==> config.mk <==
export PLATFORM = asap7
export DESIGN_NAME = recon_multiplier8
export DESIGN_NICKNAME = d
export VERILOG_FILES = /design/src/rtl/recon_pkg.sv /design/src/rtl/recon_shift_add_step.sv /design/src/rtl/recon_multiplier8.sv
export SDC_FILE = /design/constraint.sdc
export NUM_CORES = 1
export LEC_CHECK = 0
export BUFFER_PORTS_ARGS = -buffer_cell BUFx2_ASAP7_75t_R
export CAP_MARGIN = 30
export CORE_ASPECT_RATIO = 1.5
export CORE_MARGIN = 1
export CORE_UTILIZATION = 55
export CORNER = WC
export CTS_CLUSTER_DIAMETER = 5
export CTS_CLUSTER_SIZE = 40
export DETAILED_ROUTE_END_ITERATION = 10
export GPL_TIMING_DRIVEN = 1
export PLACE_DENSITY_LB_ADDON = 0.2
export SLEW_MARGIN = 0
export SYNTH_ARGS = -nofsm -noshare
export SYNTH_HDL_FRONTEND = slang
export SYNTH_SLANG_ARGS = --single-unit
export TNS_END_PERCENT = 1
==> constraint.sdc <==
# times in ps, capacitances in fF
create_clock -name clk -period 920 [get_ports clk]
set_clock_uncertainty 15 [all_clocks]
set_input_delay 138 -clock clk [delete_from_list [all_inputs] [get_ports clk]]
set_output_delay 138 -clock clk [all_outputs]
set_load 5 [all_outputs]
==> src/rtl/recon_pkg.sv <==
// Shared types and constants for the quot*rop+mod dividend reconstruction block.
package recon_pkg;

   typedef enum logic [1:0] {
      IDLE = 2'd0,
      BUSY = 2'd1,
      DONE = 2'd2
   } recon_state_t;

   localparam int DEF_WIDTH = 8;

   // The counter must reach WIDTH itself, hence the extra bit.
   function automatic int cnt_width(input int w);
      return $clog2(w) + 1;
   endfunction

   localparam int CNT_W = cnt_width(DEF_WIDTH);

endpackage

==> src/rtl/recon_shift_add_step.sv <==
// One shift-and-add step: adds rop<<idx to the accumulator when the quot bit is set.
module recon_shift_add_step
   import recon_pkg::*;
#(
   parameter int WIDTH = DEF_WIDTH,
   parameter int CW    = cnt_width(DEF_WIDTH)
) (
   input  logic [2*WIDTH-1:0] acc,
   input  logic [WIDTH-1:0]   rop,
   input  logic               quot_bit,
   input  logic [CW-1:0]      idx,
   output logic [2*WIDTH-1:0] acc_next
);

   logic [2*WIDTH-1:0] rop_ext_s;

   assign rop_ext_s = {{WIDTH{1'b0}}, rop};
   assign acc_next  = quot_bit ? (acc + (rop_ext_s << idx)) : acc;

endmodule

==> src/rtl/recon_multiplier8.sv <==
// Sequential reconstruction of a dividend as quot*rop+mod, one quot bit per cycle.
// Defining RECON_CHECK_EN adds the mod>=rop consistency flag on err.
module recon_multiplier8
   import recon_pkg::*;
#(
   parameter int WIDTH = DEF_WIDTH
) (
   input  logic               clk,
   input  logic               reset,
   input  logic               in_valid,
   output logic               in_ready,
   input  logic [WIDTH-1:0]   quot,
   input  logic [WIDTH-1:0]   rop,
   input  logic [WIDTH-1:0]   mod,
   output logic               out_valid,
   input  logic               out_ready,
   output logic [2*WIDTH-1:0] lop,
   output logic               ovf,
   output logic               err
);

   localparam int CW = cnt_width(WIDTH);

   recon_state_t       state_q, state_d;
   logic [CW-1:0]      cnt_q, cnt_d;
   logic [WIDTH-1:0]   quot_q, quot_d;
   logic [WIDTH-1:0]   rop_q, rop_d;
   logic [2*WIDTH-1:0] acc_q, acc_d;
   logic               ovf_q, ovf_d;
   logic [2*WIDTH-1:0] step_acc_s;

   recon_shift_add_step #(.WIDTH(WIDTH), .CW(CW)) u_step (
      .acc      (acc_q),
      .rop      (rop_q),
      .quot_bit (quot_q[0]),
      .idx      (cnt_q),
      .acc_next (step_acc_s)
   );

   // Next-state, datapath and overflow flag
   always_comb begin
      state_d = state_q;
      cnt_d   = cnt_q;
      quot_d  = quot_q;
      rop_d   = rop_q;
      acc_d   = acc_q;
      ovf_d   = ovf_q;
      case (state_q)
         IDLE: begin
            if (in_valid) begin
               quot_d  = quot;
               rop_d   = rop;
               acc_d   = {{WIDTH{1'b0}}, mod};
               cnt_d   = {CW{1'b0}};
               ovf_d   = 1'b0;
               state_d = BUSY;
            end else begin
               state_d = IDLE;
            end
         end
         BUSY: begin
            // quot is shifted down so bit 0 is always the current bit
            acc_d  = step_acc_s;
            quot_d = quot_q >> 1;
            cnt_d  = cnt_q + {{(CW-1){1'b0}}, 1'b1};
            if (cnt_q == CW'(WIDTH - 1)) begin
               ovf_d   = |step_acc_s[2*WIDTH-1:WIDTH];
               state_d = DONE;
            end else begin
               state_d = BUSY;
            end
         end
         DONE: begin
            if (out_ready) begin
               state_d = IDLE;
            end else begin
               state_d = DONE;
            end
         end
         default: state_d = IDLE;
      endcase
   end

   // State and datapath registers
   always_ff @(posedge clk) begin
      if (reset) begin
         state_q <= IDLE;
         cnt_q   <= {CW{1'b0}};
         quot_q  <= {WIDTH{1'b0}};
         rop_q   <= {WIDTH{1'b0}};
         acc_q   <= {(2*WIDTH){1'b0}};
         ovf_q   <= 1'b0;
      end else begin
         state_q <= state_d;
         cnt_q   <= cnt_d;
         quot_q  <= quot_d;
         rop_q   <= rop_d;
         acc_q   <= acc_d;
         ovf_q   <= ovf_d;
      end
   end

   assign in_ready  = (state_q == IDLE);
   assign out_valid = (state_q == DONE);
   assign lop       = acc_q;
   assign ovf       = ovf_q;

`ifdef RECON_CHECK_EN
   logic err_q, err_d;

   // Consistency flag captured with the operands; rop=0 always flags
   always_comb begin
      err_d = err_q;
      if ((state_q == IDLE) && in_valid) begin
         err_d = (mod >= rop);
      end else begin
         err_d = err_q;
      end
   end

   // Consistency flag register
   always_ff @(posedge clk) begin
      if (reset) begin
         err_q <= 1'b0;
      end else begin
         err_q <= err_d;
      end
   end

   assign err = err_q;
`else
   assign err = 1'b0;
`endif

endmodule

==> impl_metrics.ini, run 1 <==
[run_status]
status = complete, no violations

[routing]
drc = 0
postRouteAntennaNets = 0
wl_per_cell_um = 2.09
drt_iter0_drc = 147
avgViaCountPerCell = 7.62
vias = 4333
wl_um = 1190
firstDrtPassIters = 4

[sta]
final-setup-viol-count = 0
slew_headroom_pct = 20.4
max_freq_mhz = 1240
hold_violations = 0
setup_tns_ps = 0
fin_crit_sh_pct = 87.4
fin_hold_ws_ps = 69.8
drv_slew = 0
grt_setup_unrepaired = no
fin_crit_ps = 804
tightestPinTransition_ps = 255

[clocking]
path_clk_slew_ps = 40
htreeDepth = 2
clock_path_buffers = 2
cts_setup_buffers = 0
hold_buffers = 0
postCtsResizedCells = 0
cts_buffers = 5
cts.sinks = 39
cts_tree = built
clkLatencyLatePin_ps = 84
cts_root_buffer = BUFx4

[power_and_ir_drop]
p_comb_share_pct = 33.7
p_sw_mw = 0.0351
power.total_mw = 0.107
p_seq_share_pct = 40.9
netSwitchingFraction_pct = 32.7
p_leak_nw = 762
clkPwrFrac_pct = 25.3
cell_internal_pwr_mw = 0.0715
ir_drop_v = 0.000743
cellPowerDensity_nw_per_um2 = 1830

[grt]
m2_usage_pct = 19.2
grt.total_usage_pct = 10.3
grt-ovfl-total = 0
grt_util_m4_pct = 2.10
top_usage_layer = M3
grt_pass1_vias = 4072
use_m3_pct = 23.9
grt_max_degree = 32
grt_pass1_wl_um = 1870

[setup_path]
worstPathArrival_ps = 872
r2r_start = cnt_q[1]
cp_slowest_stage_delay_ps = 80
crit_path_top_delay_cell = DFFHQNx1
cp_max_fo = 31
crit_start = cnt_q[1]
crit_top_cell = OR4x1
crit_type = flip-flop to flip-flop
cp.required_ps = 987
path_cells = BUFx3 > NAND2x1 > OA211x2 > OR2x2 > AO32x1 > OR4x1 > AO221x1 > AOI22x1 > NOR3x1 > OR5x1 > OR4x1 > OA31x2
start_kind = flip-flop
ff2ff_path_depth = 12
cp-endpoint = ovf
crit_path_end_kind = flip-flop
r2r_slack_ps = 116
reg2reg_to = ovf

[layout]
postLayoutCoreUtil_pct = 61.2
syn_to_final_growth_pct = 8.60
layout-drive-gt1-share_pct = 47.4
n_antenna_cell = 0
final_design_area_no_fill_um2 = 58.5
final_nets = 508

[floorplan]
pin_count = 48
die_w_um = 10.1
core_area_um2 = 95.6
die_h_um = 14.1
rows = 44
die_area_um2 = 142
initial_utilization_pct = 56.4

[logic_synthesis]
ys_types = 42
synth_warnings = 1
ys_seq_area_share_pct = 21.1
syn_area_per_cell_um2 = 0.118
syn_area_um2 = 53.9
ys_seq_elements = 39
synth_nets = 483
synth_cells = 455
ys_async_sr_fraction_pct = 0
yosys.area.top_type_share_pct = 21.1
yosysTopAreaCell = DFFHQNx1
synth_top_flop_cell = DFFHQNx1
ys_top_cells_by_area = DFFHQNx1, OA211x2, AND2x2

[place]
placed_area_um2 = 57.6
gp_congestion = 0.587
post-dp-hpwl_um = 940
io_buffers = 46

[worst_hold_path]
worst_hold_startpoint = quot_q[5]
holdCritPathClass = flip-flop to flip-flop

[job]
maxCapViolations = 0
-- kinds of logic after synthesis --
kind of cell | count (synthesis) | synth area share [%]
adder cells (fa/ha/maj) | 5 | 1.22
buffers and inverters | 74 | 8.25
AO/OA/AOI/OAI | 152 | 35.4
AND/OR/NAND/NOR | 164 | 28.0
flip-flops | 39 | 21.1
other | 1 | 0.0811
XOR/XNOR | 20 | 6.00
-- flip-flops by register name, summed over array words and instances (netlist names) --
register and cells:
cnt_q 4, lop 16, ovf 1, quot_q 8, rop_q 8, state_q 2
-- power groups by stage --
stage	clock, mW	combinational (mW)	sequential [mW]
global placement	0	0.0358	0.0455
CTS	0.0273	0.0361	0.0439
finish	0.0272	0.0362	0.0439
detailed placement	0	0.0360	0.0455
floorplan	0	0.0318	0.0453
global route	0.0286	0.0379	0.0441
-- per-stage QoR --
step	instances	worst slack (ps)
floorplan	455	199
global placement	561	136
detailed placement	561	132
CTS	569	125
global route	569	100
finish	569	116
-- worst min-delay path by stage --
stage                             to  slack [ps]  depth (start not counted)
after floorplan            quot_q[1]          66                          1
after CTS                  quot_q[2]          70                          1
after global routing      state_q[1]          71                          3
after detailed placement   quot_q[2]          69                          1
final                      quot_q[5]          70                          1
after global placement     quot_q[5]          69                          1
-- layer usage --
layer / wire [um] / vias to the layer above
M3: 646 / 265
M4: 90 / 66
M5: 70 / 0
M7: 0 / -
M2: 384 / 2305
M6: 0 / 0
M1: - / 1697
-- Yosys cell counts (3+ instances only) --
cell / n
AND2x2: 42
AND3x1: 21
AND4x1: 7
AO21x1: 21
AO221x1: 10
AO22x1: 3
AO31x2: 3
AO32x1: 11
AOI211x1: 12
AOI21x1: 7
AOI22x1: 3
BUFx2: 32
DFFHQNx1: 39
INVx1: 37
MAJx2: 5
NAND2x1: 30
NOR2x1: 14
NOR3x1: 4
OA211x2: 39
OA21x2: 30
OA31x2: 4
OR2x2: 18
OR3x1: 15
OR4x1: 5
OR5x1: 4
XNOR2x2: 16
-- worst max-delay path, delay by kind of cell (launching register included) --
family	cells	cell delay [ps]
buf+inv	1	69
compound gates	5	286
flops	1	80
simple gates	6	343
-- layout make-up --
class                           count  area, um2
Inverter                           38       1.68
Tap cell                           88       2.57
Timing Repair Buffer               54       3.95
Clock buffer                        6      0.714
Fill cell                         561       37.0
Multi-Input combinational cell    341       38.0
Clock inverter                      2      0.175
Tie cell                            1     0.0437
Sequential cell                    39       11.4
-- cells in the final DEF (no fill, tap or decap), types with 3 or more instances in the layout --
master,instances
AND2x2,42
AND3x1,21
AND4x1,7
AO21x1,21
AO221x1,10
AO22x1,3
AO31x2,3
AO32x1,11
AOI211x1,12
AOI21x1,7
AOI22x1,3
BUFx2,53
BUFx4,5
DFFHQNx1,39
INVx1,37
MAJx2,5
NAND2x1,30
NOR2x1,14
NOR3x1,4
OA211x2,39
OA21x2,30
OA31x2,4
OR2x2,18
OR3x1,15
OR4x1,5
OR5x1,4
XNOR2x2,16
Note: power is estimated with default switching activity, not from simulation.
==> inputs of run 2 (changes only) <==
--- a/config.mk
+++ b/config.mk
@@ -5,6 +5,7 @@
 export SDC_FILE = /design/constraint.sdc
 export NUM_CORES = 1
 export LEC_CHECK = 0
+export ABC_AREA = 1
 export BUFFER_PORTS_ARGS = -buffer_cell BUFx2_ASAP7_75t_R
 export CAP_MARGIN = 30
 export CORE_ASPECT_RATIO = 1.5
==> impl_metrics.ini, run 2 <==
[grt]
grt_pass1_vias = 4264
top_usage_layer = M3
m2_usage_pct = 18.6
grt.total_usage_pct = 9.88
use_m3_pct = 22.6
grt_pass1_wl_um = 1990
grt_max_degree = 21
grt-ovfl-total = 0
grt_util_m4_pct = 2.15

[clocking]
htreeDepth = 2
postCtsResizedCells = 0
path_clk_slew_ps = 41
cts_setup_buffers = 0
cts_root_buffer = BUFx4
clkLatencyLatePin_ps = 84
cts_buffers = 5
hold_buffers = 0
cts_tree = built
cts.sinks = 39
clock_path_buffers = 2

[sta]
fin_crit_sh_pct = 83.0
setup_tns_ps = 0
max_freq_mhz = 1310
fin_crit_ps = 764
drv_slew = 0
final-setup-viol-count = 0
slew_headroom_pct = 36.4
grt_setup_unrepaired = no
tightestPinTransition_ps = 203
hold_violations = 0

[routing]
avgViaCountPerCell = 6.50
drt_iter0_drc = 39
vias = 4345
wl_um = 1210
drc = 0
wl_per_cell_um = 1.81
firstDrtPassIters = 4
postRouteAntennaNets = 0

[setup_path]
cp_slowest_stage_delay_ps = 121
worstPathArrival_ps = 813
crit_start = cnt_q[0]
reg2reg_to = ovf
r2r_start = cnt_q[0]
cp-endpoint = ovf
crit_path_top_delay_cell = DFFHQNx2
cp_max_fo = 14
ff2ff_path_depth = 21
crit_type = flip-flop to flip-flop
crit_path_end_kind = flip-flop
path_cells = BUFx3 > NOR2x1 > INVx1 > AOI21x1 > NAND2x1 > OAI21x1 > OAI21x1 > INVx2 > NOR2x2 > NAND2x2 > NOR2x2 > INVx2 > NOR2x1 > NAND2x1 > INVx1 > OAI21x1 > NAND2x1 > AOI21x1 > NAND2x1 > OAI21x1 > NAND2x2
start_kind = flip-flop
r2r_slack_ps = 156
cp.required_ps = 969

[floorplan]
initial_utilization_pct = 56.1
rows = 47
die_w_um = 10.5
die_h_um = 14.8
die_area_um2 = 156
core_area_um2 = 108
pin_count = 48

[job]
maxCapViolations = 0

[logic_synthesis]
yosysMostFrequentCell = INVx1
synth_warnings = 1
ys_types = 35
synth_top_flop_cell = DFFHQNx1
yosys.area.top_type_share_pct = 18.9
synth_cells = 537
syn_area_per_cell_um2 = 0.112
ys_top_cells_by_area = DFFHQNx1, AOI21x1, OAI21x1
syn_area_um2 = 60.3
ys_seq_area_share_pct = 18.9
yosysTopAreaCell = DFFHQNx1
synth_nets = 565
ys_async_sr_fraction_pct = 0
ys_seq_elements = 39
ys_top_cells_by_count = INVx1, AOI21x1, NOR2x1

[layout]
final_nets = 601
final_design_area_no_fill_um2 = 65.5
stdcell_count = 668
syn_to_final_growth_pct = 8.63
largest_reg_flops = 16
layout-drive-gt1-share_pct = 32.2
layout_commonest_cell = INVx1
mostFrequentLayoutCells = INVx1, AOI21x1, NOR2x1
n_antenna_cell = 0

[worst_hold_path]
holdCritPathClass = input port to flip-flop

[place]
post-dp-hpwl_um = 1040
gp_congestion = 0.572
dp_cells = 660
io_buffers = 46
placed_area_um2 = 64.4

[run_status]
status = complete, no violations

[power_and_ir_drop]
ir_drop_v = 0.000759
p_leak_nw = 827
cellPowerDensity_nw_per_um2 = 1760
==> run 2: cell types whose count changed after synthesis, sizes merged, moves of 15 or more <==
cell / before / now
BUF: 36 / 21
OR2: 18 / 2
NAND2: 30 / 54
XOR2: 2 / 18
XNOR2: 18 / 1
AOI21: 7 / 56
INV: 38 / 95
NOR2: 14 / 60
OAI21: 2 / 50
OA211: 39 / 2
==> run 2: kinds of logic after synthesis <==
logic type,Yosys count,share of synthesized area [%]
AOI/OAI and AO/OA,191,35.9
adders and majority gates,1,0.218
other,1,0.0725
xor gates and xnor gates,19,5.13
DFF,39,18.9
buffers and inverters,116,11.3
and+or+nand+nor,170,28.6
==> run 2: critical path: cells and delay by family (launching register included) <==
kind            cells  cell delay [ps]
compound gates      6              162
buf+inv             5              169
flops               1              121
simple gates       10              269
==> run 2: area by class of cell <==
type	count	area [um2]
Multi-Input combinational cell	381	42.1
Fill cell	637	42.1
Sequential cell	39	11.4
Inverter	95	4.45
Timing Repair Buffer	50	3.66
Tap cell	94	2.74
Clock buffer	6	0.948
Clock inverter	2	0.204
Tie cell	1	0.0437
==> run 2: through the flow <==
stage	setup slack (ps)	power (mW)	util [%]	hold slack, ps
global route	130	0.119	60.9	65.3
finish	156	0.115	60.9	70.6
global placement	171	0.0839	59.8	73.7
floorplan	274	0.0797	-	70.4
detailed placement	164	0.0841	59.8	72.5
CTS	158	0.116	60.9	68.6
==> run 2: how the worst min path moves through the flow <==
stage	startpoint	to	slack [ps]	depth (start not counted)
6_report	rop[2]	rop_q[2]	71	2
4_1_cts	rop[2]	rop_q[2]	69	2
2_1_floorplan	quot_q[1]	quot_q[1]	70	1
5_1_grt	rop[2]	rop_q[2]	65	2
3_5_place_dp	quot_q[6]	quot_q[6]	72	1
3_3_place_gp	lop[1]	lop[1]	74	1
==> run 2: per-layer routing <==
metal / vias up / routed length (um) / share of wire [%]
M4: 50 / 65 / 5.4
M5: 0 / 60 / 5.0
M1: 1808 / - / -
M7: - / 0 / 0
M6: 0 / 0 / 0
M3: 154 / 685 / 57
M2: 2333 / 396 / 33
==> run 2: power breakdown <==
| part | leakage [nW] | internal, mW | switching [mW] |
|---|---|---|---|
| combinational | 700 | 0.0152 | 0.0215 |
| clock | 21.7 | 0.0174 | 0.0154 |
| sequential | 106 | 0.0422 | 0.00271 |
==> inputs of run 3 (changes only) <==
==> constraint.sdc (replaced) <==
# times in ps, capacitances in fF
create_clock -name clk -period 649 [get_ports clk]
set_clock_uncertainty 15 [all_clocks]
set_input_delay 97.35 -clock clk [delete_from_list [all_inputs] [get_ports clk]]
set_output_delay 97.35 -clock clk [all_outputs]
set_load 5 [all_outputs]
==> impl_metrics.ini, run 3 (synthesis results as in run 2) <==
[routing]
drt_iter0_drc = 78
vias = 4830
wl_um = 1340
avgViaCountPerCell = 6.35
firstDrtPassIters = 3
wl_per_cell_um = 1.76
wl_m2_um = 415
dr_wl_m3_um = 798
postRouteAntennaNets = 0
wl_m4_um = 83
drc = 0

[run_status]
failed_checks = negative setup slack
status = finished, violations left

[power_and_ir_drop]
ir_drop_v = 0.00147
cell_internal_pwr_mw = 0.125
p_leak_nw = 1050
p_comb_share_pct = 34.4
cellPowerDensity_nw_per_um2 = 2500
p_sw_mw = 0.0604
netSwitchingFraction_pct = 32.4
p_seq_share_pct = 34.0
clkPwrFrac_pct = 31.5

[sta]
drv_slew = 0
fin_crit_sh_pct = 107
final-setup-viol-count = 10
tightestPinTransition_ps = 171
grt_setup_unrepaired = yes
hold_violations = 0
slew_headroom_pct = 46.6
fin_ws_ps = -46.9
setup_tns_ps = -235
fin_crit_ps = 696
max_freq_mhz = 1440

[layout]
largest_reg_flops = 16
layout-drive-gt1-share_pct = 44.1
n_antenna_cell = 0
syn_to_final_growth_pct = 23.4
mostFrequentLayoutCells = BUFx2, INVx1, AOI21x1
stdcell_count = 761
final_nets = 694
layout_commonest_cell = BUFx2

[floorplan]
initial_utilization_pct = 56.1
rows = 47
die_w_um = 10.5
pin_count = 48
core_area_um2 = 108
die_h_um = 14.8
die_area_um2 = 156

[clocking]
cts_root_buffer = BUFx4
path_clk_slew_ps = 42
cts.sinks = 39
cts_tree = built
clkLatencyLatePin_ps = 85
htreeDepth = 2
clock_path_buffers = 2
cts_buffers = 5
hold_buffers = 0

[place]
post-dp-hpwl_um = 1150
dp_cells = 736
io_buffers = 46
gp_congestion = 0.595

[grt]
grt.total_usage_pct = 10.9
grt_max_degree = 22
grt_pass1_wl_um = 2200
grt_pass1_vias = 4787
grt-ovfl-total = 0

[setup_path]
start_kind = flip-flop
cp_max_fo = 5
crit_type = flip-flop to flip-flop
ff2ff_path_depth = 18
worstPathArrival_ps = 745
cp.required_ps = 699
crit_path_end_kind = flip-flop
r2r_slack_ps = -47

[job]
maxCapViolations = 0

[worst_hold_path]
hold_depth = 2
holdCritPathClass = input port to flip-flop
[run 3: cell count changes in the layout (fill, tap and decap cells not counted), sizes merged]
cell,change
BUF,+94
INV,-1
[run 3: worst max-delay path: stages, from the launching register on]
cell      delay (ps)
DFFHQNx2         123
INVx3             32
NOR2x1            27
BUFx2             37
OAI21x1           28
AOI21x1           29
OAI21x1           45
XOR2x2            58
NAND2x2           27
BUFx6f            31
NOR2x2            15
BUFx3             32
AOI21x1           28
AOI21x1           22
AOI21x1           28
NOR2x1            29
NAND2x1           23
OAI21x1           24
NAND2x2           18
[run 3: layout make-up]
type / count / area [um2]
clock buffers: 7 / 1.39
clock inverters: 1 / 0.117
fillers: 602 / 33.2
inverters: 95 / 4.49
multi-input cells: 381 / 42.8
flip-flops and latches: 39 / 11.4
well taps: 94 / 2.74
tie cells: 1 / 0.0437
repair buffers: 143 / 11.5
[run 3: routing by layer]
layer	track usage, %	up-vias	share of wire (%)
M1	-	1994	-
M2	20.1	2587	31
M3	26.9	206	60
M4	1.97	43	6.2
M5	2.79	0	3.1
M6	0	0	0
M7	0	-	0
[run 3: repair_timing]
action | CTS | global route
gates resized for setup | 23 | 4
cloned | 1 | 0
endpoints found under the setup margin | 7 | 10
setup buffers | 9 | 7
endpoints found under the hold margin | 0 | 0
pin swaps | 27 | 21
[run 3: power groups by stage]
stage / registers, mW / logic, mW / clock network (mW)
finish: 0.0635 / 0.0642 / 0.0588
global route: 0.0637 / 0.0671 / 0.0607
CTS: 0.0634 / 0.0632 / 0.0592
detailed placement: 0.0654 / 0.0603 / 0
global placement: 0.0653 / 0.0599 / 0
floorplan: 0.0650 / 0.0477 / 0
[run 3: final timing paths]
path,start,to
worst min register to register,quot_q[2],quot_q[2]
worst max-delay path,cnt_q[0],ovf
worst min-delay path,rop[2],rop_q[2]
worst max register to register,cnt_q[0],ovf
[run 3: stage by stage]
stage                     util (%)  hold WS, ps  instance area (um2)  worst slack (ps)  total power, mW
after global routing          69.2         24.5                 74.4             -64.4            0.191
after detailed placement      65.6         73.8                 70.6             -53.6            0.126
after global placement        65.6         73.2                 70.6             -43.4            0.125
after floorplan                  -         70.4                 60.3              3.28            0.113
after CTS                     68.5         26.3                 73.7             -38.1            0.186
final                         69.2         27.4                 74.4             -46.9            0.186
